Note: the PDK is modified. The flow below ran on ASAP7 with modified .lib files, in which the cells' delays, pin capacitances and power were randomly rescaled. The results are therefore not those of the original ASAP7. The other PDK files (.lef, .gds, wire RC) are unchanged.

--- src/rtl/keypad_scanner_4x4.sv ---
// 4x4 matrix keypad scanner: drives one column low at a time, samples the synchronised
// row returns, debounces whole-keypad snapshots and reports a single held key one-hot.
module keypad_scanner_4x4 #(
   parameter int SCAN_DIV       = 50000,
   parameter int DEBOUNCE_SCANS = 4
) (
   input  logic        clk,
   input  logic        rst_n,
   input  logic [3:0]  row,
   output logic [3:0]  col,
   output logic [15:0] keys,
   output logic        key_valid,
   output logic        key_pressed
);

   localparam int DW = $clog2(SCAN_DIV);
   localparam int CW = $clog2(DEBOUNCE_SCANS + 1);

   logic [3:0]    row_meta;
   logic [3:0]    row_sync;
   logic [DW-1:0] div;
   logic [1:0]    ci;
   logic [15:0]   scan;
   logic [15:0]   prev;
   logic [15:0]   snap;
   logic [CW-1:0] stable_cnt;
   logic [CW-1:0] cnt_next;
   logic          col_end;
   logic          scan_end;
   logic          accept;

   assign col      = ~(4'b0001 << ci);
   assign col_end  = (div == DW'(SCAN_DIV - 1));
   assign scan_end = col_end && (ci == 2'd3);

   // Snapshot as it will look after this edge: the current column's rows folded in,
   // so the last column is part of the debounced word on the same edge it is sampled.
   always_comb begin
      snap = scan;
      for (int r = 0; r < 4; r++) begin
         snap[{2'(r), ci}] = ~row_sync[r];
      end
   end

   always_comb begin
      cnt_next = CW'(1);
      if (snap == prev) begin
         if (stable_cnt == CW'(DEBOUNCE_SCANS)) begin
            cnt_next = stable_cnt;
         end else begin
            cnt_next = stable_cnt + 1'b1;
         end
      end
   end

   assign accept = (cnt_next == CW'(DEBOUNCE_SCANS));

   always_ff @(posedge clk or negedge rst_n) begin
      if (!rst_n) begin
         row_meta <= 4'b1111;
         row_sync <= 4'b1111;
      end else begin
         row_meta <= row;
         row_sync <= row_meta;
      end
   end

   always_ff @(posedge clk or negedge rst_n) begin
      if (!rst_n) begin
         div <= '0;
         ci  <= 2'd0;
         scan <= '0;
      end else if (col_end) begin
         div  <= '0;
         ci   <= ci + 1'b1;
         scan <= snap;
      end else begin
         div <= div + 1'b1;
      end
   end

   always_ff @(posedge clk or negedge rst_n) begin
      if (!rst_n) begin
         prev        <= '0;
         stable_cnt  <= '0;
         keys        <= '0;
         key_valid   <= 1'b0;
         key_pressed <= 1'b0;
      end else begin
         key_pressed <= 1'b0;
         if (scan_end) begin
            prev       <= snap;
            stable_cnt <= cnt_next;
            if (accept) begin
               // Zero or multi-key (ghosting) snapshots both read as "no key".
               if ($onehot(snap)) begin
                  keys        <= snap;
                  key_valid   <= 1'b1;
                  key_pressed <= (snap != keys);
               end else begin
                  keys      <= '0;
                  key_valid <= 1'b0;
               end
            end
         end
      end
   end

endmodule

--- config.mk ---
export PLATFORM = asap7
export DESIGN_NAME = keypad_scanner_4x4
export DESIGN_NICKNAME = d
export VERILOG_FILES = /design/src/rtl/keypad_scanner_4x4.sv
export SDC_FILE = /design/constraint.sdc
export NUM_CORES = 1
export LEC_CHECK = 0
export ABC_AREA = 1
export BC_NLDM_LIB_FILES = /design/modified/asap7sc7p5t_AO_RVT_FF_nldm_211120.lib /design/modified/asap7sc7p5t_INVBUF_RVT_FF_nldm_220122.lib /design/modified/asap7sc7p5t_OA_RVT_FF_nldm_211120.lib /design/modified/asap7sc7p5t_SIMPLE_RVT_FF_nldm_211120.lib /design/modified/asap7sc7p5t_SEQ_RVT_FF_nldm_220123.lib
export BUFFER_PORTS_ARGS = -buffer_cell BUFx2_ASAP7_75t_R
export CAP_MARGIN = 15
export CORE_AREA = 1 1 11.6 11.8
export CORNER = BC
export DETAILED_ROUTE_END_ITERATION = 10
export DIE_AREA = 0 0 12.6 12.8
export HOLD_SLACK_MARGIN = 5.0
export PLACE_DENSITY = 0.94
export SYNTH_ARGS = -nofsm -noshare
export SYNTH_HDL_FRONTEND = slang
export SYNTH_SLANG_ARGS = --single-unit
--- constraint.sdc ---
# times in ps, capacitances in fF
create_clock -name clk -period 680 [get_ports clk]
set_input_delay 0 -clock clk [delete_from_list [all_inputs] [get_ports clk]]
set_output_delay 0 -clock clk [all_outputs]
set_load 0.5 [all_outputs]
--- asap7_excerpts/config.mk ---
# Excerpt of asap7/config.mk
# A value set with ?= is a default, which the design's own settings replace.
export DONT_USE_CELLS          = *x1p*_ASAP7* *xp*_ASAP7*
export DONT_USE_CELLS          += SDF* ICG*
export MIN_ROUTING_LAYER       ?= M2
export MIN_CLK_ROUTING_LAYER   ?= M4
export MAX_ROUTING_LAYER       ?= M7
--- asap7_excerpts/tech.lef ---
# Excerpt of asap7/lef/asap7_tech_1x_201209.lef
LAYER M1
  TYPE ROUTING ;
  DIRECTION VERTICAL ;
  PITCH 0.036 ;
  WIDTH 0.018 ;
END M1
LAYER M2
  TYPE ROUTING ;
  DIRECTION HORIZONTAL ;
  WIDTH 0.018 ;
  PITCH 0.045 0.036 ;
END M2
LAYER M3
  TYPE ROUTING ;
  DIRECTION VERTICAL ;
  PITCH 0.036 ;
  WIDTH 0.018 ;
END M3
LAYER M4
  TYPE ROUTING ;
  DIRECTION HORIZONTAL ;
  PITCH 0.048 ;
  WIDTH 0.024 ;
END M4
LAYER M5
  TYPE ROUTING ;
  DIRECTION VERTICAL ;
  PITCH 0.048 ;
  WIDTH 0.024 ;
END M5
LAYER M6
  TYPE ROUTING ;
  DIRECTION HORIZONTAL ;
  PITCH 0.064 ;
  WIDTH 0.032 ;
END M6
LAYER M7
  TYPE ROUTING ;
  DIRECTION VERTICAL ;
  PITCH 0.064 ;
  WIDTH 0.032 ;
  TYPE ROUTING ;
  DIRECTION VERTICAL ;
END M7
# Excerpt of asap7/lef/asap7sc7p5t_28_R_1x_220121a.lef
SITE asap7sc7p5t
  CLASS CORE ;
  SIZE 0.054 BY 0.270 ;
END asap7sc7p5t
--- asap7_excerpts/setRC.tcl ---
# Excerpt of asap7/setRC.tcl
# kohm/um and fF/um, for estimates until the routed wires are extracted.
set_layer_rc -layer M2 -resistance 4.62311E-02 -capacitance 1.84542E-01
set_layer_rc -layer M3 -resistance 3.63251E-02 -capacitance 1.53955E-01
set_layer_rc -layer M4 -resistance 2.03083E-02 -capacitance 1.89434E-01
set_layer_rc -layer M5 -resistance 1.93005E-02 -capacitance 1.71593E-01
set_layer_rc -layer M6 -resistance 1.18619E-02 -capacitance 1.76146E-01
set_layer_rc -layer M7 -resistance 1.25311E-02 -capacitance 1.47030E-01
set_wire_rc -signal -resistance 3.23151E-02 -capacitance 1.73323E-01
set_wire_rc -clock -resistance 5.13971E-02 -capacitance 1.44549E-01
--- asap7_excerpts/modified/cells.lib ---
/* modified .lib (not the original values) */
/* Excerpt of the modified library that the flow read. Cells: for some kinds of gate, the type with
   the most total area after synthesis of the first run. It also covers part of the worst setup path
   after layout of the first run. Some of that path's arcs have their delay table, with only the
   index points near the path's slews and loads. Of an arc's conditions, only those that set its
   delay on the path are kept. Further tables are examples, with their first few index points only.
   All files have the units and conditions of the first. Everything else is left out. */
/* /design/modified/asap7sc7p5t_AO_RVT_FF_nldm_211120.lib (modified) */
library (asap7sc7p5t_AO_RVT_FF_nldm_211120) {
  delay_model : table_lookup;
  capacitive_load_unit (1,ff);
  leakage_power_unit : "1pW";
  time_unit : "1ps";
  voltage_unit : "1V";
  nom_voltage : 0.77;
  lu_table_template (delay_template_7x7_x1) {
    variable_1 : input_net_transition;
    variable_2 : total_output_net_capacitance;
  }
  power_lut_template (power_template_7x7_x1) {
    variable_1 : input_transition_time;
    variable_2 : total_output_net_capacitance;
  }
  cell (AO21x1_ASAP7_75t_R) {
    area : 0.08748;
    leakage_power () {
      value : 76.274;
    }
    pin (Y) {
      direction : output;
      function : "(A1 * A2) + (B)";
      max_capacitance : 46.08;
      timing () {
        related_pin : "A1";
        timing_sense : positive_unate;
        timing_type : combinational;
        cell_rise (delay_template_7x7_x1) {
          index_1 ("5, 10, 20");
          index_2 ("0.72, 1.44, 2.88");
          values ( \
            "8.4908, 10.0572, 12.8628", \
            "9.09537, 10.6643, 13.4662", \
            "10.0964, 11.694, 14.5257" \
          );
        }
      }
      internal_power () {
        related_pin : "B";
        when : "(!A1 * !A2)";
        rise_power (power_template_7x7_x1) {
          index_1 ("5, 10, 20");
          index_2 ("0.72, 1.44");
          values ( \
            "0.169406, 0.177375", \
            "0.161272, 0.167829", \
            "0.156509, 0.162453" \
          );
        }
      }
    }
    pin (A1) {
      direction : input;
      capacitance : 0.682009;
    }
    pin (A2) {
      direction : input;
      capacitance : 0.69759;
    }
    pin (B) {
      direction : input;
      capacitance : 0.697909;
    }
  }
}
/* /design/modified/asap7sc7p5t_INVBUF_RVT_FF_nldm_220122.lib (modified) */
library (asap7sc7p5t_INVBUF_RVT_FF_nldm_211120) {
  lu_table_template (delay_template_7x7_x1) {
    variable_1 : input_net_transition;
    variable_2 : total_output_net_capacitance;
  }
  cell (BUFx12f_ASAP7_75t_R) {
    area : 0.26244;
    leakage_power () {
      value : 741.041;
    }
    pin (Y) {
      direction : output;
      function : "A";
      max_capacitance : 368.64;
      timing () {
        related_pin : "A";
        timing_sense : positive_unate;
        timing_type : combinational;
        cell_rise (delay_template_7x7_x1) {
          index_1 ("5, 10, 20");
          index_2 ("5.76, 11.52");
          values ( \
            "6.47323, 7.4959", \
            "7.30956, 8.32997", \
            "8.67807, 9.71025" \
          );
        }
      }
    }
    pin (A) {
      direction : input;
      capacitance : 1.92529;
    }
  }
  cell (INVx1_ASAP7_75t_R) {
    area : 0.04374;
    leakage_power () {
      value : 52.1859;
    }
    pin (Y) {
      direction : output;
      function : "!A";
      max_capacitance : 46.08;
    }
    pin (A) {
      direction : input;
      capacitance : 0.567484;
    }
  }
  cell (INVx3_ASAP7_75t_R) {
    area : 0.0729;
    pin (Y) {
      direction : output;
      function : "!A";
      max_capacitance : 92.16;
      timing () {
        related_pin : "A";
        timing_sense : negative_unate;
        timing_type : combinational;
        cell_fall (delay_template_7x7_x1) {
          index_1 ("20, 40");
          index_2 ("2.88, 5.76, 11.52, 23.04");
          values ( \
            "5.02459, 7.05733, 10.1944, 15.6478", \
            "6.32973, 9.06631, 13.2467, 19.6303" \
          );
        }
      }
    }
    pin (A) {
      direction : input;
      capacitance : 1.62634;
    }
  }
}
/* /design/modified/asap7sc7p5t_OA_RVT_FF_nldm_211120.lib (modified) */
library (asap7sc7p5t_OA_RVT_FF_nldm_211120) {
  lu_table_template (delay_template_7x7_x1) {
    variable_1 : input_net_transition;
    variable_2 : total_output_net_capacitance;
  }
  power_lut_template (power_template_7x7_x1) {
    variable_1 : input_transition_time;
    variable_2 : total_output_net_capacitance;
  }
  cell (OAI21x1_ASAP7_75t_R) {
    area : 0.11664;
    leakage_power () {
      value : 85.1644;
    }
    pin (Y) {
      direction : output;
      function : "(!A1 * !A2) + (!B)";
      max_capacitance : 46.08;
      timing () {
        related_pin : "A1";
        timing_sense : negative_unate;
        timing_type : combinational;
        cell_fall (delay_template_7x7_x1) {
          index_1 ("10, 20");
          index_2 ("11.52, 23.04");
          values ( \
            "14.8577, 26.7853", \
            "15.8878, 27.8428" \
          );
        }
      }
      internal_power () {
        related_pin : "B";
        when : "(!A1 * A2)";
        rise_power (power_template_7x7_x1) {
          index_1 ("5, 10");
          index_2 ("0.72, 1.44");
          values ( \
            "0.372115, 0.37931", \
            "0.363494, 0.367836" \
          );
        }
      }
    }
    pin (A1) {
      direction : input;
      capacitance : 0.966584;
    }
    pin (A2) {
      direction : input;
      capacitance : 0.841558;
    }
    pin (B) {
      direction : input;
      capacitance : 1.07553;
    }
  }
}
/* /design/modified/asap7sc7p5t_SIMPLE_RVT_FF_nldm_211120.lib (modified) */
library (asap7sc7p5t_SIMPLE_RVT_FF_nldm_250407) {
  lu_table_template (delay_template_7x7) {
    variable_1 : input_net_transition;
    variable_2 : total_output_net_capacitance;
  }
  cell (AND2x2_ASAP7_75t_R) {
    area : 0.08748;
    pin (Y) {
      direction : output;
      function : "(A * B)";
      max_capacitance : 92.16;
      timing () {
        related_pin : "A";
        timing_sense : positive_unate;
        timing_type : combinational;
        cell_fall (delay_template_7x7) {
          index_1 ("5, 10, 20");
          index_2 ("1.44, 2.88");
          values ( \
            "11.6832, 13.4656", \
            "13.0269, 14.8094", \
            "15.6544, 17.4377" \
          );
        }
      }
    }
    pin (A) {
      direction : input;
      capacitance : 0.571182;
    }
    pin (B) {
      direction : input;
      capacitance : 0.582781;
    }
  }
  cell (AND3x1_ASAP7_75t_R) {
    area : 0.08748;
    cell_leakage_power : 101.237;
    leakage_power () {
      value : 101.237;
    }
    pin (Y) {
      direction : output;
      function : "(A * B * C)";
      max_capacitance : 46.08;
    }
    pin (A) {
      direction : input;
      capacitance : 0.659855;
    }
    pin (B) {
      direction : input;
      capacitance : 0.618571;
    }
    pin (C) {
      direction : input;
      capacitance : 0.651871;
    }
  }
  cell (FAx1_ASAP7_75t_R) {
    area : 0.20412;
    cell_leakage_power : 234.142;
    leakage_power () {
      value : 234.142;
    }
    pin (CON) {
      direction : output;
      function : "(!A * !B) + (!A * !CI) + (!B * !CI)";
      max_capacitance : 46.08;
    }
    pin (SN) {
      direction : output;
      function : "(A * B * !CI) + (A * !B * CI) + (!A * B * CI) + (!A * !B * !CI)";
      max_capacitance : 46.08;
      timing () {
        related_pin : "A";
        timing_sense : positive_unate;
        timing_type : combinational;
        when : "(B * !CI)";
        cell_fall (delay_template_7x7) {
          index_1 ("5, 10, 20, 40, 80");
          index_2 ("1.44, 2.88");
          values ( \
            "27.3275, 40.9538", \
            "28.3625, 42.009", \
            "30.1864, 43.8799", \
            "33.4178, 47.3898", \
            "38.8557, 53.564" \
          );
        }
      }
      timing () {
        related_pin : "A";
        timing_sense : non_unate;
        timing_type : combinational;
        cell_fall (delay_template_7x7) {
          index_1 ("5, 10, 20, 40, 80");
          index_2 ("1.44, 2.88");
          values ( \
            "27.3275, 40.9538", \
            "28.3625, 42.009", \
            "30.1864, 43.8799", \
            "33.4178, 47.3898", \
            "38.8557, 53.564" \
          );
        }
      }
    }
    pin (A) {
      direction : input;
      capacitance : 2.14544;
    }
    pin (B) {
      direction : input;
      capacitance : 2.35408;
    }
    pin (CI) {
      direction : input;
      capacitance : 1.73385;
    }
  }
  cell (NAND2x1_ASAP7_75t_R) {
    area : 0.08748;
    cell_leakage_power : 74.4833;
    leakage_power () {
      value : 74.4833;
    }
    pin (Y) {
      direction : output;
      function : "(!A) + (!B)";
      max_capacitance : 46.08;
    }
    pin (A) {
      direction : input;
      capacitance : 0.927923;
    }
    pin (B) {
      direction : input;
      capacitance : 0.929273;
    }
  }
  cell (NAND2x2_ASAP7_75t_R) {
    area : 0.1458;
    pin (Y) {
      direction : output;
      function : "(!A) + (!B)";
      max_capacitance : 92.16;
      timing () {
        related_pin : "A";
        timing_sense : negative_unate;
        timing_type : combinational;
        cell_rise (delay_template_7x7) {
          index_1 ("40, 80");
          index_2 ("5.76, 11.52");
          values ( \
            "20.886, 28.1543", \
            "28.223, 37.7464" \
          );
        }
      }
    }
    pin (A) {
      direction : input;
      capacitance : 1.80522;
    }
    pin (B) {
      direction : input;
      capacitance : 1.91071;
    }
  }
  cell (NOR2x1_ASAP7_75t_R) {
    area : 0.08748;
    cell_leakage_power : 74.3141;
    leakage_power () {
      value : 74.3141;
    }
    pin (Y) {
      direction : output;
      function : "(!A * !B)";
      max_capacitance : 46.08;
      timing () {
        related_pin : "A";
        timing_sense : negative_unate;
        timing_type : combinational;
        cell_rise (delay_template_7x7) {
          index_1 ("5, 10");
          index_2 ("0.72, 1.44, 2.88");
          values ( \
            "5.49154, 7.02048, 10.0109", \
            "6.47794, 8.05568, 11.061" \
          );
        }
      }
    }
    pin (A) {
      direction : input;
      capacitance : 1.11123;
    }
    pin (B) {
      direction : input;
      capacitance : 1.12627;
    }
  }
  cell (OR2x2_ASAP7_75t_R) {
    area : 0.08748;
    pin (Y) {
      direction : output;
      function : "(A) + (B)";
      max_capacitance : 92.16;
      timing () {
        related_pin : "B";
        timing_sense : positive_unate;
        timing_type : combinational;
        cell_fall (delay_template_7x7) {
          index_1 ("5, 10");
          index_2 ("1.44, 2.88, 5.76");
          values ( \
            "11.3575, 13.0706, 15.9419", \
            "12.401, 14.1171, 16.9868" \
          );
        }
      }
    }
    pin (A) {
      direction : input;
      capacitance : 0.453554;
    }
    pin (B) {
      direction : input;
      capacitance : 0.451913;
    }
  }
  cell (OR4x1_ASAP7_75t_R) {
    area : 0.10206;
    cell_leakage_power : 69.6559;
    leakage_power () {
      value : 69.6559;
    }
    pin (Y) {
      direction : output;
      function : "(A) + (B) + (C) + (D)";
      max_capacitance : 46.08;
    }
    pin (A) {
      direction : input;
      capacitance : 0.518975;
    }
    pin (B) {
      direction : input;
      capacitance : 0.48478;
    }
    pin (C) {
      direction : input;
      capacitance : 0.483744;
    }
    pin (D) {
      direction : input;
      capacitance : 0.49805;
    }
  }
  cell (TIEHIx1_ASAP7_75t_R) {
    area : 0.04374;
    cell_leakage_power : 1.05511;
    leakage_power () {
      value : 1.05511;
    }
    pin (H) {
      direction : output;
      function : "1";
    }
  }
  cell (XOR2x2_ASAP7_75t_R) {
    area : 0.16038;
    cell_leakage_power : 272.856;
    leakage_power () {
      value : 272.856;
    }
    pin (Y) {
      direction : output;
      function : "(A * !B) + (!A * B)";
      max_capacitance : 92.16;
      timing () {
        related_pin : "B";
        timing_sense : positive_unate;
        timing_type : combinational;
        when : "!A";
        cell_fall (delay_template_7x7) {
          index_1 ("20, 40");
          index_2 ("1.44, 2.88");
          values ( \
            "12.707, 14.1739", \
            "14.9425, 16.4426" \
          );
        }
      }
    }
    pin (A) {
      direction : input;
      capacitance : 0.965951;
    }
    pin (B) {
      direction : input;
      capacitance : 1.04929;
    }
  }
}
/* /design/modified/asap7sc7p5t_SEQ_RVT_FF_nldm_220123.lib (modified) */
library (asap7sc7p5t_SEQ_RVT_FF_nldm_220123) {
  lu_table_template (delay_template_7x7) {
    variable_1 : input_net_transition;
    variable_2 : total_output_net_capacitance;
  }
  power_lut_template (passive_power_template_7x1) {
    variable_1 : input_transition_time;
  }
  cell (DFFASRHQNx1_ASAP7_75t_R) {
    area : 0.37908;
    leakage_power () {
      value : 163.977;
    }
    pin (QN) {
      direction : output;
      function : "IQN";
      max_capacitance : 46.08;
      timing () {
        related_pin : "CLK";
        timing_sense : non_unate;
        timing_type : rising_edge;
        cell_fall (delay_template_7x7) {
          index_1 ("10, 20");
          index_2 ("11.52, 23.04, 46.08");
          values ( \
            "41.1377, 56.6546, 86.6566", \
            "42.707, 58.221, 88.2045" \
          );
        }
      }
    }
    pin (CLK) {
      direction : input;
      capacitance : 0.447805;
      internal_power () {
        when : "(!D * !RESETN * !SETN * !QN)";
        rise_power (passive_power_template_7x1) {
          index_1 ("5, 10, 20");
          values ( \
            "0.35457, 0.34944, 0.34447" \
          );
        }
      }
    }
    pin (D) {
      direction : input;
      capacitance : 0.554852;
    }
    pin (RESETN) {
      direction : input;
      capacitance : 0.714589;
    }
    pin (SETN) {
      direction : input;
      capacitance : 1.03637;
    }
    ff (IQN,IQNN) {
      clear : "!SETN";
      clocked_on : "CLK";
      next_state : "!D";
      preset : "!RESETN";
    }
  }
}
# results with the modified .lib
Word-level counts from Yosys, hierarchy flattened
Cells that the tools add are included.
{ "classes": {"add_sub_neg": 18, "mul": 0, "n_div": 0, "order_cmp": 8, "n_eq_ne": 7, "shifts": 1, "muxes": 20, "bitwise": 5, "n_reduce_logical": 6} }
{ "ops": {"columns": ["op", "count"], "rows": [
  ["16-bit bitwise mux", 4],
  ["16-bit 2-to-1 mux", 2],
  ["1-bit by 1-bit adder with 2-bit output", 8],
  ["16-bit by 1-bit adder with 16-bit output, second input constant", 1],
  ["16-bit equality test", 1],
  ["16-bit equality test, second input constant", 1],
  ["16-bit inequality test", 1],
  ["2-bit by 2-bit adder with 3-bit output", 4],
  ["4-bit by 5-bit less-than comparator with 1-bit output, second input constant", 2],
  ["3-bit by 3-bit adder with 4-bit output", 2],
  ["1-bit demux with 2-bit select", 4],
  ["4-bit by 1-bit >= comparator with 1-bit output, second input constant", 2],
  ["1-bit 2-to-1 mux", 8],
  ["3-bit equality test, second input constant", 2],
  ["3-bit 2-to-1 mux", 2],
  ["4-bit by 4-bit adder with 5-bit output", 1],
  ["5-bit by 1-bit equality test with 1-bit output, second input constant", 1],
  ["1-bit logical AND", 5],
  ["2-bit by 5-bit less-than comparator with 1-bit output, second input constant", 1],
  ["3-bit by 5-bit less-than comparator with 1-bit output, second input constant", 1],
  ["1-bit NOT", 4],
  ["4-bit NOT", 1],
  ["1-bit by 2-bit left shift with 4-bit output, first input constant", 1],
  ["3-bit by 1-bit adder with 3-bit output, second input constant", 1],
  ["5 further kinds", 5]
]} }
{ "totals": {"regBits": 79, "latch_bits": 0, "ramBits": 0, "rom_bits": 0, "in_bits": 6, "output_inout_bits": 22, "wordCells": 75, "memories": 0} }

Logic depth before layout (Yosys ltp)
Gate-level depths: netlist of the first run.
{ "depth": {"depth_word": 16, "mapped_depth": 17, "mapped_depth_nobuf": 15} }

Least setup slack after synthesis of the first run
Ideal clock, no wire load.
{ "synth_timing": {"path_kind": "reg2reg", "from": "register ci[1]", "to": "register keys[8]", "setup_ps": 8.2, "arrival_ps": 251.7, "required_time_ps": 671.8, "setup_slack_ps": 420.1, "stages_incl_launch_ff": 18, "path_buffers": 2, "period_less_slack_ps": 259.9, "path_cell_list": "DFFASRHQNx1 > BUFx12f > NOR2x2 > INVx3 > OA21x2 > INVx1 > FAx1 > INVx1 > FAx1 > FAx1 > XOR2x2 > OR2x2 > AND2x2 > INVx1 > AND3x1 > OAI21x1 > BUFx12f > OAI21x1"} }
{ "synth_via": {"elab_cells_between_ends": 47, "classes_between": "add/sub: 15; order compare: 8; eq/ne: 4; mux: 14; reduce/logical: 6"} }
{ "synth_lines": {"columns": ["item", "line_no", "source"], "rows": [
  ["from (decl)", "22", "logic [1:0] ci;"],
  ["from (signal assigned)", "75", "ci <= ci + 1'b1;"],
  ["3-bit by 5-bit less-than comparator with 1-bit output (not written as such) or 3-bit by 1-bit >= comparator with 1-bit output (tied branches)", "41", "snap[{2'(r), ci}] = ~row_sync[r];"],
  ["1-bit logical AND (not written as such)", "41", null],
  ["1-bit 2-to-1 mux (not written as such)", "41", null],
  ["1-bit demux with 2-bit select *", "41", null],
  ["16-bit bitwise mux * (3 in series)", "41", null],
  ["named net snap[7]", "25", "logic [15:0] snap;"],
  ["1-bit by 1-bit adder with 2-bit output (not written as such)", "96", "if ($onehot(snap)) begin"],
  ["2-bit by 2-bit adder with 3-bit output (not written as such)", "96", null],
  ["3-bit by 3-bit adder with 4-bit output (not written as such)", "96", null],
  ["4-bit by 4-bit adder with 5-bit output (not written as such)", "96", null],
  ["5-bit by 1-bit equality test with 1-bit output", "96", null],
  ["16-bit 2-to-1 mux", "96", null],
  ["to (signal assigned)", "97", "keys <= snap;"],
  ["to (decl)", "11", "output logic [15:0] keys,"]
]} }
Mark *: on every way through the listed nets, which the timed path passes. The rest lies on a longest branch.
A chain may end at the register's enable or synchronous reset.

Final worst setup path of the first run
{ "layout_timing": {"from": "register ci[1]", "to": "register keys[6]"} }
{ "layout_via": {"elab_chain_cells": 14, "elab_cells_between_ends": 47, "classes_between": "add/sub: 15; order compare: 8; eq/ne: 4; mux: 14; reduce/logical: 6"} }
{ "layout_lines": {"columns": ["item", "line_no"], "rows": [
  ["2-bit by 5-bit less-than comparator with 1-bit output (not written as such) or 2-bit by 1-bit >= comparator with 1-bit output (tied branches)", "41"],
  ["1-bit logical AND (not written as such)", "41"],
  ["1-bit 2-to-1 mux (not written as such)", "41"],
  ["1-bit demux with 2-bit select *", "41"],
  ["16-bit bitwise mux * (4 in series)", "41"],
  ["named net snap[0]", "25"],
  ["1-bit by 1-bit adder with 2-bit output (not written as such)", "96"],
  ["2-bit by 2-bit adder with 3-bit output (not written as such)", "96"],
  ["3-bit by 3-bit adder with 4-bit output (not written as such)", "96"],
  ["4-bit by 4-bit adder with 5-bit output (not written as such)", "96"],
  ["5-bit by 1-bit equality test with 1-bit output", "96"],
  ["16-bit 2-to-1 mux", "96"]
]} }
Marks and branches as above.

Use of the excerpt's cells after synthesis of the first run
{ "synth_cell_usage": {"columns": ["lib_cell", "count", "area_um2"], "rows": [
  ["DFFASRHQNx1", 79, 29.947],
  ["OAI21x1", 65, 7.582],
  ["AO21x1", 48, 4.199],
  ["XOR2x2", 26, 4.170],
  ["INVx1", 77, 3.368],
  ["NOR2x1", 36, 3.149],
  ["NAND2x1", 19, 1.662],
  ["FAx1", 5, 1.021],
  ["AND3x1", 10, 0.875],
  ["NAND2x2", 6, 0.875],
  ["BUFx12f", 3, 0.787],
  ["OR4x1", 3, 0.306],
  ["AND2x2", 3, 0.262],
  ["OR2x2", 3, 0.262],
  ["INVx3", 2, 0.146],
  ["TIEHIx1", 1, 0.044],
  ["other types (27)", 90, 11.897],
  ["total", 476, 70.553]
]} }

Cell delays on the worst setup path of the routed design of the first run
Loads are pin plus wire capacitance. Wire resistance can move a delay away from a plain table lookup.
{ "layout_path_start": {"path_kind": "reg2reg", "launch_clock_arrival_ps": 23.5} }
{ "layout_path_arcs": {"columns": ["lib_cell", "arc", "edges", "input_wire_delay_ps", "in_slew_ps", "output_load_fF", "arc_delay_ps"], "rows": [
  ["DFFASRHQNx1", "CLK -> QN", "rise -> fall", 0.0, 13.9, 15.41, 46.4],
  ["NAND2x2", "A -> Y", "fall -> rise", 1.1, 50.7, 7.82, 25.5],
  ["NAND2x1", "B -> Y", "rise -> fall", 0.5, 31.5, 1.32, 9.0],
  ["OAI21x1", "B -> Y", "fall -> rise", 0.2, 11.9, 6.39, 7.2],
  ["INVx3", "A -> Y", "rise -> fall", 1.2, 24.1, 5.77, 7.3],
  ["FAx1", "B -> CON", "fall -> rise", 0.3, 9.5, 0.70, 12.2],
  ["FAx1", "CON -> SN", "rise -> fall", 0.0, 19.9, 0.64, 8.1],
  ["INVx1", "A -> Y", "fall -> rise", 0.0, 16.5, 2.34, 8.0],
  ["FAx1", "A -> SN", "rise -> fall", 0.2, 11.1, 2.30, 36.4],
  ["FAx1", "A -> SN", "fall -> fall", 0.2, 37.4, 2.29, 41.0],
  ["XOR2x2", "B -> Y", "fall -> fall", 0.2, 37.7, 1.59, 14.8],
  ["OR2x2", "B -> Y", "fall -> fall", 0.1, 5.5, 0.77, 10.6],
  ["AND2x2", "A -> Y", "fall -> fall", 0.1, 4.5, 1.36, 11.4],
  ["INVx1", "A -> Y", "fall -> rise", 0.0, 5.5, 0.71, 3.2],
  ["AND3x1", "C -> Y", "rise -> rise", 0.0, 3.8, 2.01, 16.8],
  ["OAI21x1", "A1 -> Y", "rise -> fall", 0.1, 13.3, 18.66, 20.8],
  ["OAI21x1", "A2 -> Y", "fall -> rise", 4.5, 50.3, 0.91, 7.8]
]} }
{ "layout_path_end": {"arrival_ps": 318.8, "required_time_ps": 695.1, "setup_slack_ps": 376.3} }

# results with the modified .lib
==> impl_results.md, run 1 <==
- Clock transition at path regs: roughly 14 ps
- Clock sinks: 79
- Clock latency on the worst-skew pair: approximately 24 ps
- Final #Nets: roughly 600
- Diode count: 0
- RePlAce Congestion: approximately 0.64
- Complex-gate fraction of the synthesized area: 0.238
- DRC: 0
- WP data required: 695 ps
- Cell variety after synth: between 40 and 50
- Worst setup EP type: flip-flop
- Hold_buf cts: 23
- Vias in the first global route: about 4400
- Ranking of synthesized cells by area: DFFASRHQNx1 42%, OAI21x1 11%, AO21x1 6.0%
- Overflow after GRT: 0
- Port Buffer Count: 27
- Row count: 39
- Largest family of logic cells by synthesized area: compound AO/OA/AOI/OAI gates
- CTS Buf Count: 9
- Cells after Synth: ~480
- Setup crit start kind: flip-flop
- Post-CTS Setup Inserts: 0
- Final period util: 0.447
- Final instance area: 79.5 sq um
- Largest net degree at the start of global routing: 80
- Fraction of layout cells with a size suffix above 1: 0.224
- Dpl cells: 642
- Critical-path cell with the highest stage delay: DFFASRHQNx1
- Post_cts resized: 0
- Critical Path AT: between 300 and 400 ps
- Dominant synthesized flop cell: DFFASRHQNx1
- Synthesis Warnings: 1
- Adder-cell share of the synthesized area: 0.0145
- P&R area growth vs syn: 12.7%
- TritonCTS clock tree: built
- Synth top area share: 0.424
- Max cap viols: 0
- I/O pins: 28
- Wire length per cell: 2.00 microns
- R2R cell count: 15
- Non-filler cells in the finished layout: approximately 700
- Vias per cell: between 6 and 7
- Post-Syn Area per Cell: between 0.1 and 0.15 sq um
- Most frequent cells in the layout: 79 x DFFASRHQNx1, 79 x TIEHIx1, 77 x INVx1
- Slew margin rel.: 0.554
- Crit path max fanout: 17
- CTS H-tree depth: 3
- Wirelength, routed: between 1 and 1.5 mm
- Routed Antenna Nets: 0
- First-pass GRT wire length: roughly 2.2 mm
- Area leader, netlist: DFFASRHQNx1
- Final clock skew: 2.32 ps
- Synth Cell Area: ~70 sq um
- Placed cell area: 76.2 sq um
- Simple-Gate Fraction of Synth Area: 0.162
- Final min period: around 300 ps
- CTS Root Cell: BUFx2
- Fillers: between 400 and 500
- Pins Over Slew Limit: 0
- Max incr delay on CP: around 46 ps
- Setup Crit Path Kind: flip-flop to flip-flop
- RSZ-0062 raised after global routing: no
- Post-synthesis sequential area ratio: 0.424
- Starting utilization of the core area: 0.636
- Die Y: approximately 13 microns
- DIE AREA: about 160 sq um
- Share of synthesized flip-flops with an asynchronous set or reset: 1.00
- Worst slew pin tran: ~140 ps
- Core Area: about 110 sq um
- Cell area power density: ~2800 nW/um^2
- Final Hold Viols: 0
- Register bit total from synthesis: 79
- Starting DRC count in detailed routing: 90
- Hold Path Class: primary input to async pin
- P_leak: 47.8 nW
- CTS Buffer Depth: 2
- Setup TNS: 0 ps
- Total GRT Usage: 0.107
- Via count: roughly 4700
- Critical path cell sequence: NAND2x2, NAND2x1, OAI21x1, INVx3, FAx1, INVx1, FAx1, FAx1, XOR2x2, OR2x2, AND2x2, INVx1, AND3x1, OAI21x1, OAI21x1
- Post-layout util: 0.717
- Xor and xnor area share after synthesis: 0.0732
- Max Fclk: around 3300 MHz
- Outcome: complete, no violations
- Final setup fails: 0
- Pre-antenna DRT Iters: 4
- Die W: approximately 13 microns
- WHS: around 4.5 ps
- DPL Wire Length: 1.02 mm
- Peak supply drop: between 1 and 1.5 mV
## cells by family after synthesis
| group | Yosys count |
|---|---|
| buffers and inverters | 105 |
| DFF | 79 |
| other | 1 |
| and+or+nand+nor | 105 |
| adders and majority gates | 5 |
| xor gates and xnor gates | 32 |
| AOI/OAI and AO/OA | 149 |
## cells in the mapped netlist (2+ instances only)
| library cell | count |
|---|---|
| AND3x1 | 10 |
| NAND2x1 | 19 |
| AO21x1 | 48 |
| AO22x1 | 10 |
| NAND2x2 | 6 |
| NOR3x1 | 4 |
| AOI221x1 | 3 |
| AND4x1 | 5 |
| AND2x2 | 3 |
| NOR3x2 | 2 |
| OR2x2 | 3 |
| OAI21x1 | 65 |
| XOR2x2 | 26 |
| INVx2 | 7 |
| BUFx12f | 3 |
| DFFASRHQNx1 | 79 |
| NOR2x1 | 36 |
| NAND3x1 | 3 |
| OR4x1 | 3 |
| FAx1 | 5 |
| XNOR2x2 | 4 |
| OA21x2 | 5 |
| NOR2x2 | 5 |
| OAI22x1 | 14 |
| NAND3x2 | 2 |
| BUFx6f | 2 |
| INVx1 | 77 |
| BUFx2 | 9 |
| BUFx3 | 3 |
| INVx3 | 2 |
## metal layers
| layer | vias to the layer above | global-route usage | routed length (microns) |
|---|---|---|---|
| M1 | 1701 | - | - |
| M2 | 2607 | 0.245 | 432 |
| M3 | 384 | 0.221 | 700 |
| M4 | 41 | 0.0240 | 184 |
| M5 | 0 | 0.0344 | 40 |
| M6 | 0 | 0 | 0 |
| M7 | - | 0 | 0 |
## per-stage QoR
stage / power (mW) / worst slack (ps)
after floorplan: 0.126 / 420
after global placement: 0.130 / 392
after detailed placement: 0.131 / 382
after CTS: 0.225 / 381
after global routing: 0.231 / 367
final: 0.225 / 376
## sequential cells by signal (all words and copies together) (netlist names)
name	cells
div	16
keys	16
prev	16
scan	16
row_meta	4
row_sync	4
stable_cnt	3
ci	2
key_pressed	1
key_valid	1
## path summary, 6_finish.rpt
check / from / endpoint / slack, ps
worst max-delay path: ci[1]$_DFFE_PN0P_ / keys[6]$_DFFE_PN0P_ / 376
worst min-delay path: rst_n / scan[5]$_DFFE_PN0P_ / 5
worst max register to register: ci[1]$_DFFE_PN0P_ / keys[6]$_DFFE_PN0P_ / 376
worst min register to register: row_meta[2]$_DFF_PN1_ / row_sync[2]$_DFF_PN1_ / 17
max in group asynchronous: rst_n / row_sync[0]$_DFF_PN1_ / 630
min in group clk: row[0] / row_meta[0]$_DFF_PN1_ / 6
## worst max-delay path, delay by kind of cell, from the launching register on
kind                     cells  cell delay (ps)
AO/OA/AOI/OAI                3               36
XOR/XNOR                     1               15
adder cells (fa/ha/maj)      3               98
buffers and inverters        3               19
flip-flops                   1               46
AND/OR/NAND/NOR              5               73
## area by class of cell
| class | count | area [sq um] | area share |
|---|---|---|---|
| tie | 79 | 3.46 | 0.0435 |
| tap | 78 | 2.27 | 0.0286 |
| timing repair buffer | 50 | 3.65 | 0.0458 |
| sequential | 79 | 29.9 | 0.377 |
| clock inverter | 2 | 0.117 | 0.00147 |
| multi-input combinational | 291 | 34.4 | 0.433 |
| inverter | 88 | 4.16 | 0.0523 |
| clock buffer | 13 | 1.52 | 0.0191 |
## where the power goes
part | switching [mW] | total (mW) | leakage [nW] | internal (mW)
clock network | 0.0537 | 0.0944 | 1.82 | 0.0407
logic | 0.0138 | 0.0220 | 39.0 | 0.00812
registers | 0.000677 | 0.109 | 6.97 | 0.108
total | 0.0682 | 0.225 | 47.8 | 0.157
No activity file was read; power rests on OpenSTA's default activity.
==> inputs of run 2 (changes only) <==
CORE_AREA = 1 1 12.4 12.6   (was 1 1 11.6 11.8)
DIE_AREA = 0 0 13.4 13.6   (was 0 0 12.6 12.8)
PLACE_DENSITY = 0.87   (was 0.94)
clock period = 245 ps   (was 680 ps; I/O delays follow)
# results with the modified .lib
==> run 2 against run 1 <==
  * Combinational power rose to 2.9 times the previous value
  * Routed wire length is 1.4% higher
  * Clock power rose to 3.5 times the previous value
  * Flip-flop and latch count stayed put
  * Fmax is 28% higher
  * Via count is 1.4% higher
  * Largest cell class unchanged
  * Largest power group is now the clock network
  * Highest routed layer unchanged
==> impl_results.md, run 2 (same netlist as run 1, synthesis figures left out) <==
- Outcome: complete, no violations
- Final min period: 236 ps
- Final period util: 0.965
- Routed Antenna Nets: 0
- Crit path max fanout: 17
- NetSw: approximately 0.20 mW
- CTS H-tree depth: 3
- Clock latency on the worst-skew pair: approximately 25 ps
- R2r endpoint: key_pressed$_DFF_PN0_
- Critical Path Start: ci[1]$_DFFE_PN0P_
- Pins Over Slew Limit: 0
- Max Fclk: between 4000 and 5000 MHz
- Die W: 13.4 microns
- RSZ-0062 raised after global routing: no
- Cell area power density: 8410 nW/um^2
- RR Startpoint: ci[1]$_DFFE_PN0P_
- Via count: 4800
- Footprint of the multi-input gates: about 34 sq um
- Wire length per cell: around 1.9 microns
- RePlAce Congestion: a little over 0.6
- WP data required: 262 ps
- Starting DRC count in detailed routing: 97
- Diode count: 0
- R2R cell count: 19
- Final clock skew: approximately 1.8 ps
- Pre-antenna DRT Iters: 4
- CTS Buf Count: 9
- Register share of total power: 0.435
- Clock transition at path regs: between 10 and 15 ps
- Final Hold Viols: 0
- Placement Setup Slack: -0.396 ps
- I/O pins: 28
- Starting utilization of the core area: 0.549
- Vias in the first global route: around 4500
- TritonCTS clock tree: built
- Largest net degree at the start of global routing: approximately 50
- Fraction of layout cells with a size suffix above 1: 0.259
- Most frequent cells in the layout: 79 x DFFASRHQNx1, 79 x TIEHIx1, 76 x INVx1
- P&R area growth vs syn: 17.2%
- DPL Wire Length: about 1.1 mm
- Hold Path Class: primary input to async pin
- Setup Crit Path Kind: flip-flop to flip-flop
- Die Y: between 10 and 15 microns
- Gate power share: 0.093
- Critical Path AT: roughly 250 ps
- Total Power: slightly below 0.7 mW
- Core Area: roughly 130 sq um
- Sequential cell area: approximately 30 sq um
- Fillers: 651
- R2R setup slack: between 8 and 9 ps
- Slew margin rel.: 0.609
- Vias per cell: ~6.7
- Setup crit start kind: flip-flop
- Clock sinks: between 70 and 80
- Final #Nets: 635
- Sw Share: 0.290
- Peak supply drop: 3.57 mV
- Total GRT Usage: 0.0984
- CTS Buffer Depth: 2
- Worst setup EP type: flip-flop
- Final WS setup: approximately 8.6 ps
- Max cap viols: 0
- DIE AREA: between 150 and 200 sq um
- CTS Root Cell: BUFx4
- P_leak: approximately 53 nW
- Port Buffer Count: 27
- First-pass GRT wire length: approximately 2.2 mm
- Final setup fails: 0
- Internal power: ~0.49 mW
- Row count: 42
- Worst slew pin tran: ~130 ps
- DRC: 0
- Overflow after GRT: 0
- Clock power frac: 0.472
- Wirelength, routed: ~1.4 mm
[run 2: power groups by stage]
stage,Sequential [mW],Clock (mW),Combinational [mW]
finish,0.303,0.328,0.0646
global route,0.302,0.344,0.0683
CTS,0.303,0.330,0.0637
detailed placement,0.309,0,0.0551
global placement,0.308,0,0.0544
floorplan,0.308,0,0.0428
[run 2: layer usage]
layer,vias up,global-route usage,wire [microns]
M1,1752,-,-
M2,2640,0.211,441
M3,376,0.208,728
M4,32,0.0292,170
M5,0,0.0322,35
M6,0,0,0
M7,-,0,0
[run 2: final cells by class]
cell class	instances	share of cell area
clock buffers	13	0.0242
repair buffers	76	0.0728
multi-input cells	291	0.416
well taps	84	0.0296
clock inverters	3	0.00247
inverters	88	0.0506
tie cells	79	0.0418
flip-flops and latches	79	0.362
[run 2: critical path, stage by stage, from the launching register on]
cell	delay, ps
DFFASRHQNx1	24
BUFx6f	10
NOR2x2	8
INVx3	5
OA21x2	12
INVx3	5
FAx1	20
INVx1	8
FAx1	21
BUFx3	9
FAx1	20
BUFx3	9
XOR2x2	11
OR2x2	10
AND2x2	11
INVx1	3
AND3x1	16
OAI21x1	4
BUFx6f	9
NOR2x2	6
[run 2: worst max path at each step]
stage / endpoint / slack [ps] / depth (start not counted)
6_report: key_pressed$_DFF_PN0_ / 9 / 19
5_1_grt: key_pressed$_DFF_PN0_ / 1 / 19
4_1_cts: key_pressed$_DFF_PN0_ / 6 / 19
3_5_place_dp: key_pressed$_DFF_PN0_ / -0.4 / 18
3_3_place_gp: key_pressed$_DFF_PN0_ / 3 / 18
2_1_floorplan: keys[8]$_DFFE_PN0P_ / -12 / 17
[run 2: per-stage QoR]
step	utilization	area [sq um]	cells	hold slack (ps)	TNS (ps)
4_1_cts	0.641	82.4	711	9.26	0
6_report	0.643	82.7	713	3.41	0
3_5_place_dp	0.607	78.1	666	0.341	-0.396
3_3_place_gp	0.607	78.1	666	0.316	0
5_1_grt	0.643	82.7	713	6.85	0
2_1_floorplan	-	74.0	554	-14.4	-150
[run 2: timing repair]
item	CTS	global route
hold endpoints to repair	33	0
endpoints found under the setup margin	17	17
setup buffers	1	2
resized for setup	0	3
pin swaps	1	2
hold buffers	28	0
==> inputs of run 3 (changes only) <==
CAP_MARGIN = 20   (was 15)
CELL_PAD_IN_SITES_DETAIL_PLACEMENT = 0   (was default)
CELL_PAD_IN_SITES_GLOBAL_PLACEMENT = 2   (was default)
CORE_AREA = 1 1 16.2 13.4   (was 1 1 12.4 12.6)
DIE_AREA = 0 0 17.2 14.4   (was 0 0 13.4 13.6)
# results with the modified .lib
==> run 3 against run 2 <==
  * Die area grew 36%
  * Cell count grew 1.5%
  * Worst setup slack lost 0.11 ps
  * Via count grew 0.96%
  * Non-clock buffer count grew 6
  * Sequential power is essentially flat
  * Global-route usage shrank 2.4 points
  * Clock skew grew 0.15 ps
  * Combinational power grew 1%
  * First-iteration DRC count shrank 39%
  * Fmax is essentially flat
  * Clock-buffer cell count shrank 4
==> impl_results.md, run 3 (same netlist as run 1, synthesis figures left out) <==
- Cell area power density: between 7000 and 8000 nW/um^2
- Core Area: ~180 sq um
- CTS Buffer Depth: 2
- Peak supply drop: around 2.7 mV
- TritonCTS clock tree: built
- Via count: 4846
- Die Y: 14.4 microns
- P&R area growth vs syn: 17.2%
- Final min period: between 200 and 250 ps
- Critical Path AT: 253 ps
- Hold Path Class: primary input to async pin
- Pre-antenna DRT Iters: 2
- R2r endpoint: key_pressed$_DFF_PN0_
- P_leak: 53.3 nW
- Gate power share: 0.107
- Max cap viols: 0
- Final period util: 0.965
- Row count: 45
- DPL Wire Length: 1.12 mm
- Critical-path cell with the highest stage delay: FAx1
- Clock sinks: 79
- Setup TNS: 0 ps
- Internal power: 0.412 mW
- CTS Root Cell: BUFx4
- CTS Buf Count: 9
- NetSw: roughly 0.20 mW
- I/O pins: 28
- Starting utilization of the core area: 0.383
- Routed Antenna Nets: 0
- Worst slew pin tran: ~80 ps
- Outcome: complete, no violations
- First-pass GRT wire length: between 2 and 2.5 mm
- CTS H-tree depth: 3
- Final clock skew: roughly 1.9 ps
- Critical path cell sequence: BUFx6f, NOR2x2, NAND2x1, OAI21x1, INVx1, FAx1, XOR2x2, XOR2x2, FAx1, BUFx3, XOR2x2, OR2x2, AND2x2, INVx1, AND3x4, OAI21x1, BUFx3, NOR2x2
- Worst setup EP type: flip-flop
- R2R cell count: 18
- WP data required: about 260 ps
- Sw Share: 0.324
- Setup Crit Path Kind: flip-flop to flip-flop
- Final Hold Viols: 0
- RR Startpoint: ci[1]$_DFFE_PN0P_
- DRC: 0
- Critical Path Most Common Cell: XOR2x2
- Final #Nets: 641
- Most frequent cells in the layout: 79 x DFFASRHQNx1, 79 x TIEHIx1, 76 x INVx1
- Buffer and inverter count on the worst path: 5
- Total GRT Usage: 0.0748
- Slew margin rel.: 0.744
- Fraction of layout cells with a size suffix above 1: 0.267
- Die W: around 17 microns
- Clock power frac: 0.396
- Final setup fails: 0
- Max Fclk: 4230 MHz
- Port Buffer Count: 27
- DIE AREA: ~250 sq um
- Pins Over Slew Limit: 0
- Worst path top cell family by delay: simple AND/OR/NAND/NOR gates
- RSZ-0062 raised after global routing: yes
- Overflow after GRT: 0
- Clock transition at path regs: a little under 10 ps
- Wirelength, routed: around 1.5 mm
- RePlAce Congestion: approximately 0.6
- Largest net degree at the start of global routing: 28
- WHS: a little over 7 ps
- Crit path max fanout: 11
- Setup crit start kind: flip-flop
- Register share of total power: 0.497
- Vias per cell: about 6.7
- R2R setup slack: around 8.5 ps
- Vias in the first global route: 4434
- Clock latency on the worst-skew pair: 25 ps
- Starting DRC count in detailed routing: 59
- Diode count: 0
- Wire length per cell: roughly 2.0 microns
- Max incr delay on CP: about 31 ps
[run 3: final cells by class]
cell class	count	area, sq um
inverters	88	4.20
repair buffers	82	6.58
well taps	90	2.62
fillers	969	102
clock buffers	9	0.919
multi-input cells	291	34.5
flip-flops and latches	79	29.9
clock inverters	6	0.452
tie cells	79	3.46
[run 3: worst max-delay path by stage]
stage                            from               endpoint  slack, ps  depth (start not counted)
floorplan           ci[1]$_DFFE_PN0P_    keys[8]$_DFFE_PN0P_        -12                         17
global placement    ci[0]$_DFFE_PN0P_   keys[10]$_DFFE_PN0P_          6                         19
detailed placement  ci[1]$_DFFE_PN0P_    keys[1]$_DFFE_PN0P_          3                         18
CTS                 ci[1]$_DFFE_PN0P_    keys[1]$_DFFE_PN0P_        0.6                         18
global route        ci[0]$_DFFE_PN0P_  key_pressed$_DFF_PN0_       -0.5                         19
finish              ci[1]$_DFFE_PN0P_  key_pressed$_DFF_PN0_          8                         18
[run 3: worst register-to-register path, delay by kind of cell (launching register included)]
| kind | cells | stage delay (ps) |
|---|---|---|
| AOI/OAI and AO/OA | 2 | 10 |
| xor gates and xnor gates | 3 | 43 |
| adders and majority gates | 2 | 50 |
| buffers and inverters | 5 | 39 |
| DFF | 1 | 23 |
| and+or+nand+nor | 6 | 63 |
[run 3: layer usage]
metal / track usage / wire [microns] / part of all wire / vias to the layer above
M1: - / - / - / 1765
M2: 0.189 / 620 / 0.43 / 2797
M3: 0.140 / 687 / 0.47 / 260
M4: 0.0206 / 121 / 0.083 / 24
M5: 0.0161 / 24 / 0.017 / 0
M6: 0 / 0 / 0 / 0
M7: 0 / 0 / 0 / -
[run 3: per-stage QoR]
step / worst slack [ps] / instances / util / power [mW] / area [sq um]
floorplan: -12.3 / 554 / - / 0.350 / 74.0
global placement: 6.14 / 675 / 0.426 / 0.365 / 78.5
detailed placement: 2.82 / 675 / 0.426 / 0.365 / 78.5
CTS: 0.628 / 720 / 0.445 / 0.614 / 82.1
global route: -0.547 / 724 / 0.449 / 0.632 / 82.7
finish: 8.48 / 724 / 0.449 / 0.609 / 82.7
[run 3: timing repair]
action,in CTS,in global routing
gates resized for setup,0,4
setup buffers,0,4
setup endpoints to repair,0,14
hold buffers,30,0
hold endpoints to repair,48,0
[run 3: power by group through the flow]
stage          registers (mW)  clock network [mW]  logic (mW)
6_report                0.303               0.241      0.0654
5_1_grt                 0.302               0.260      0.0701
4_1_cts                 0.303               0.246      0.0649
3_5_place_dp            0.309                   0      0.0568
3_3_place_gp            0.309                   0      0.0565
2_1_floorplan           0.308                   0      0.0428
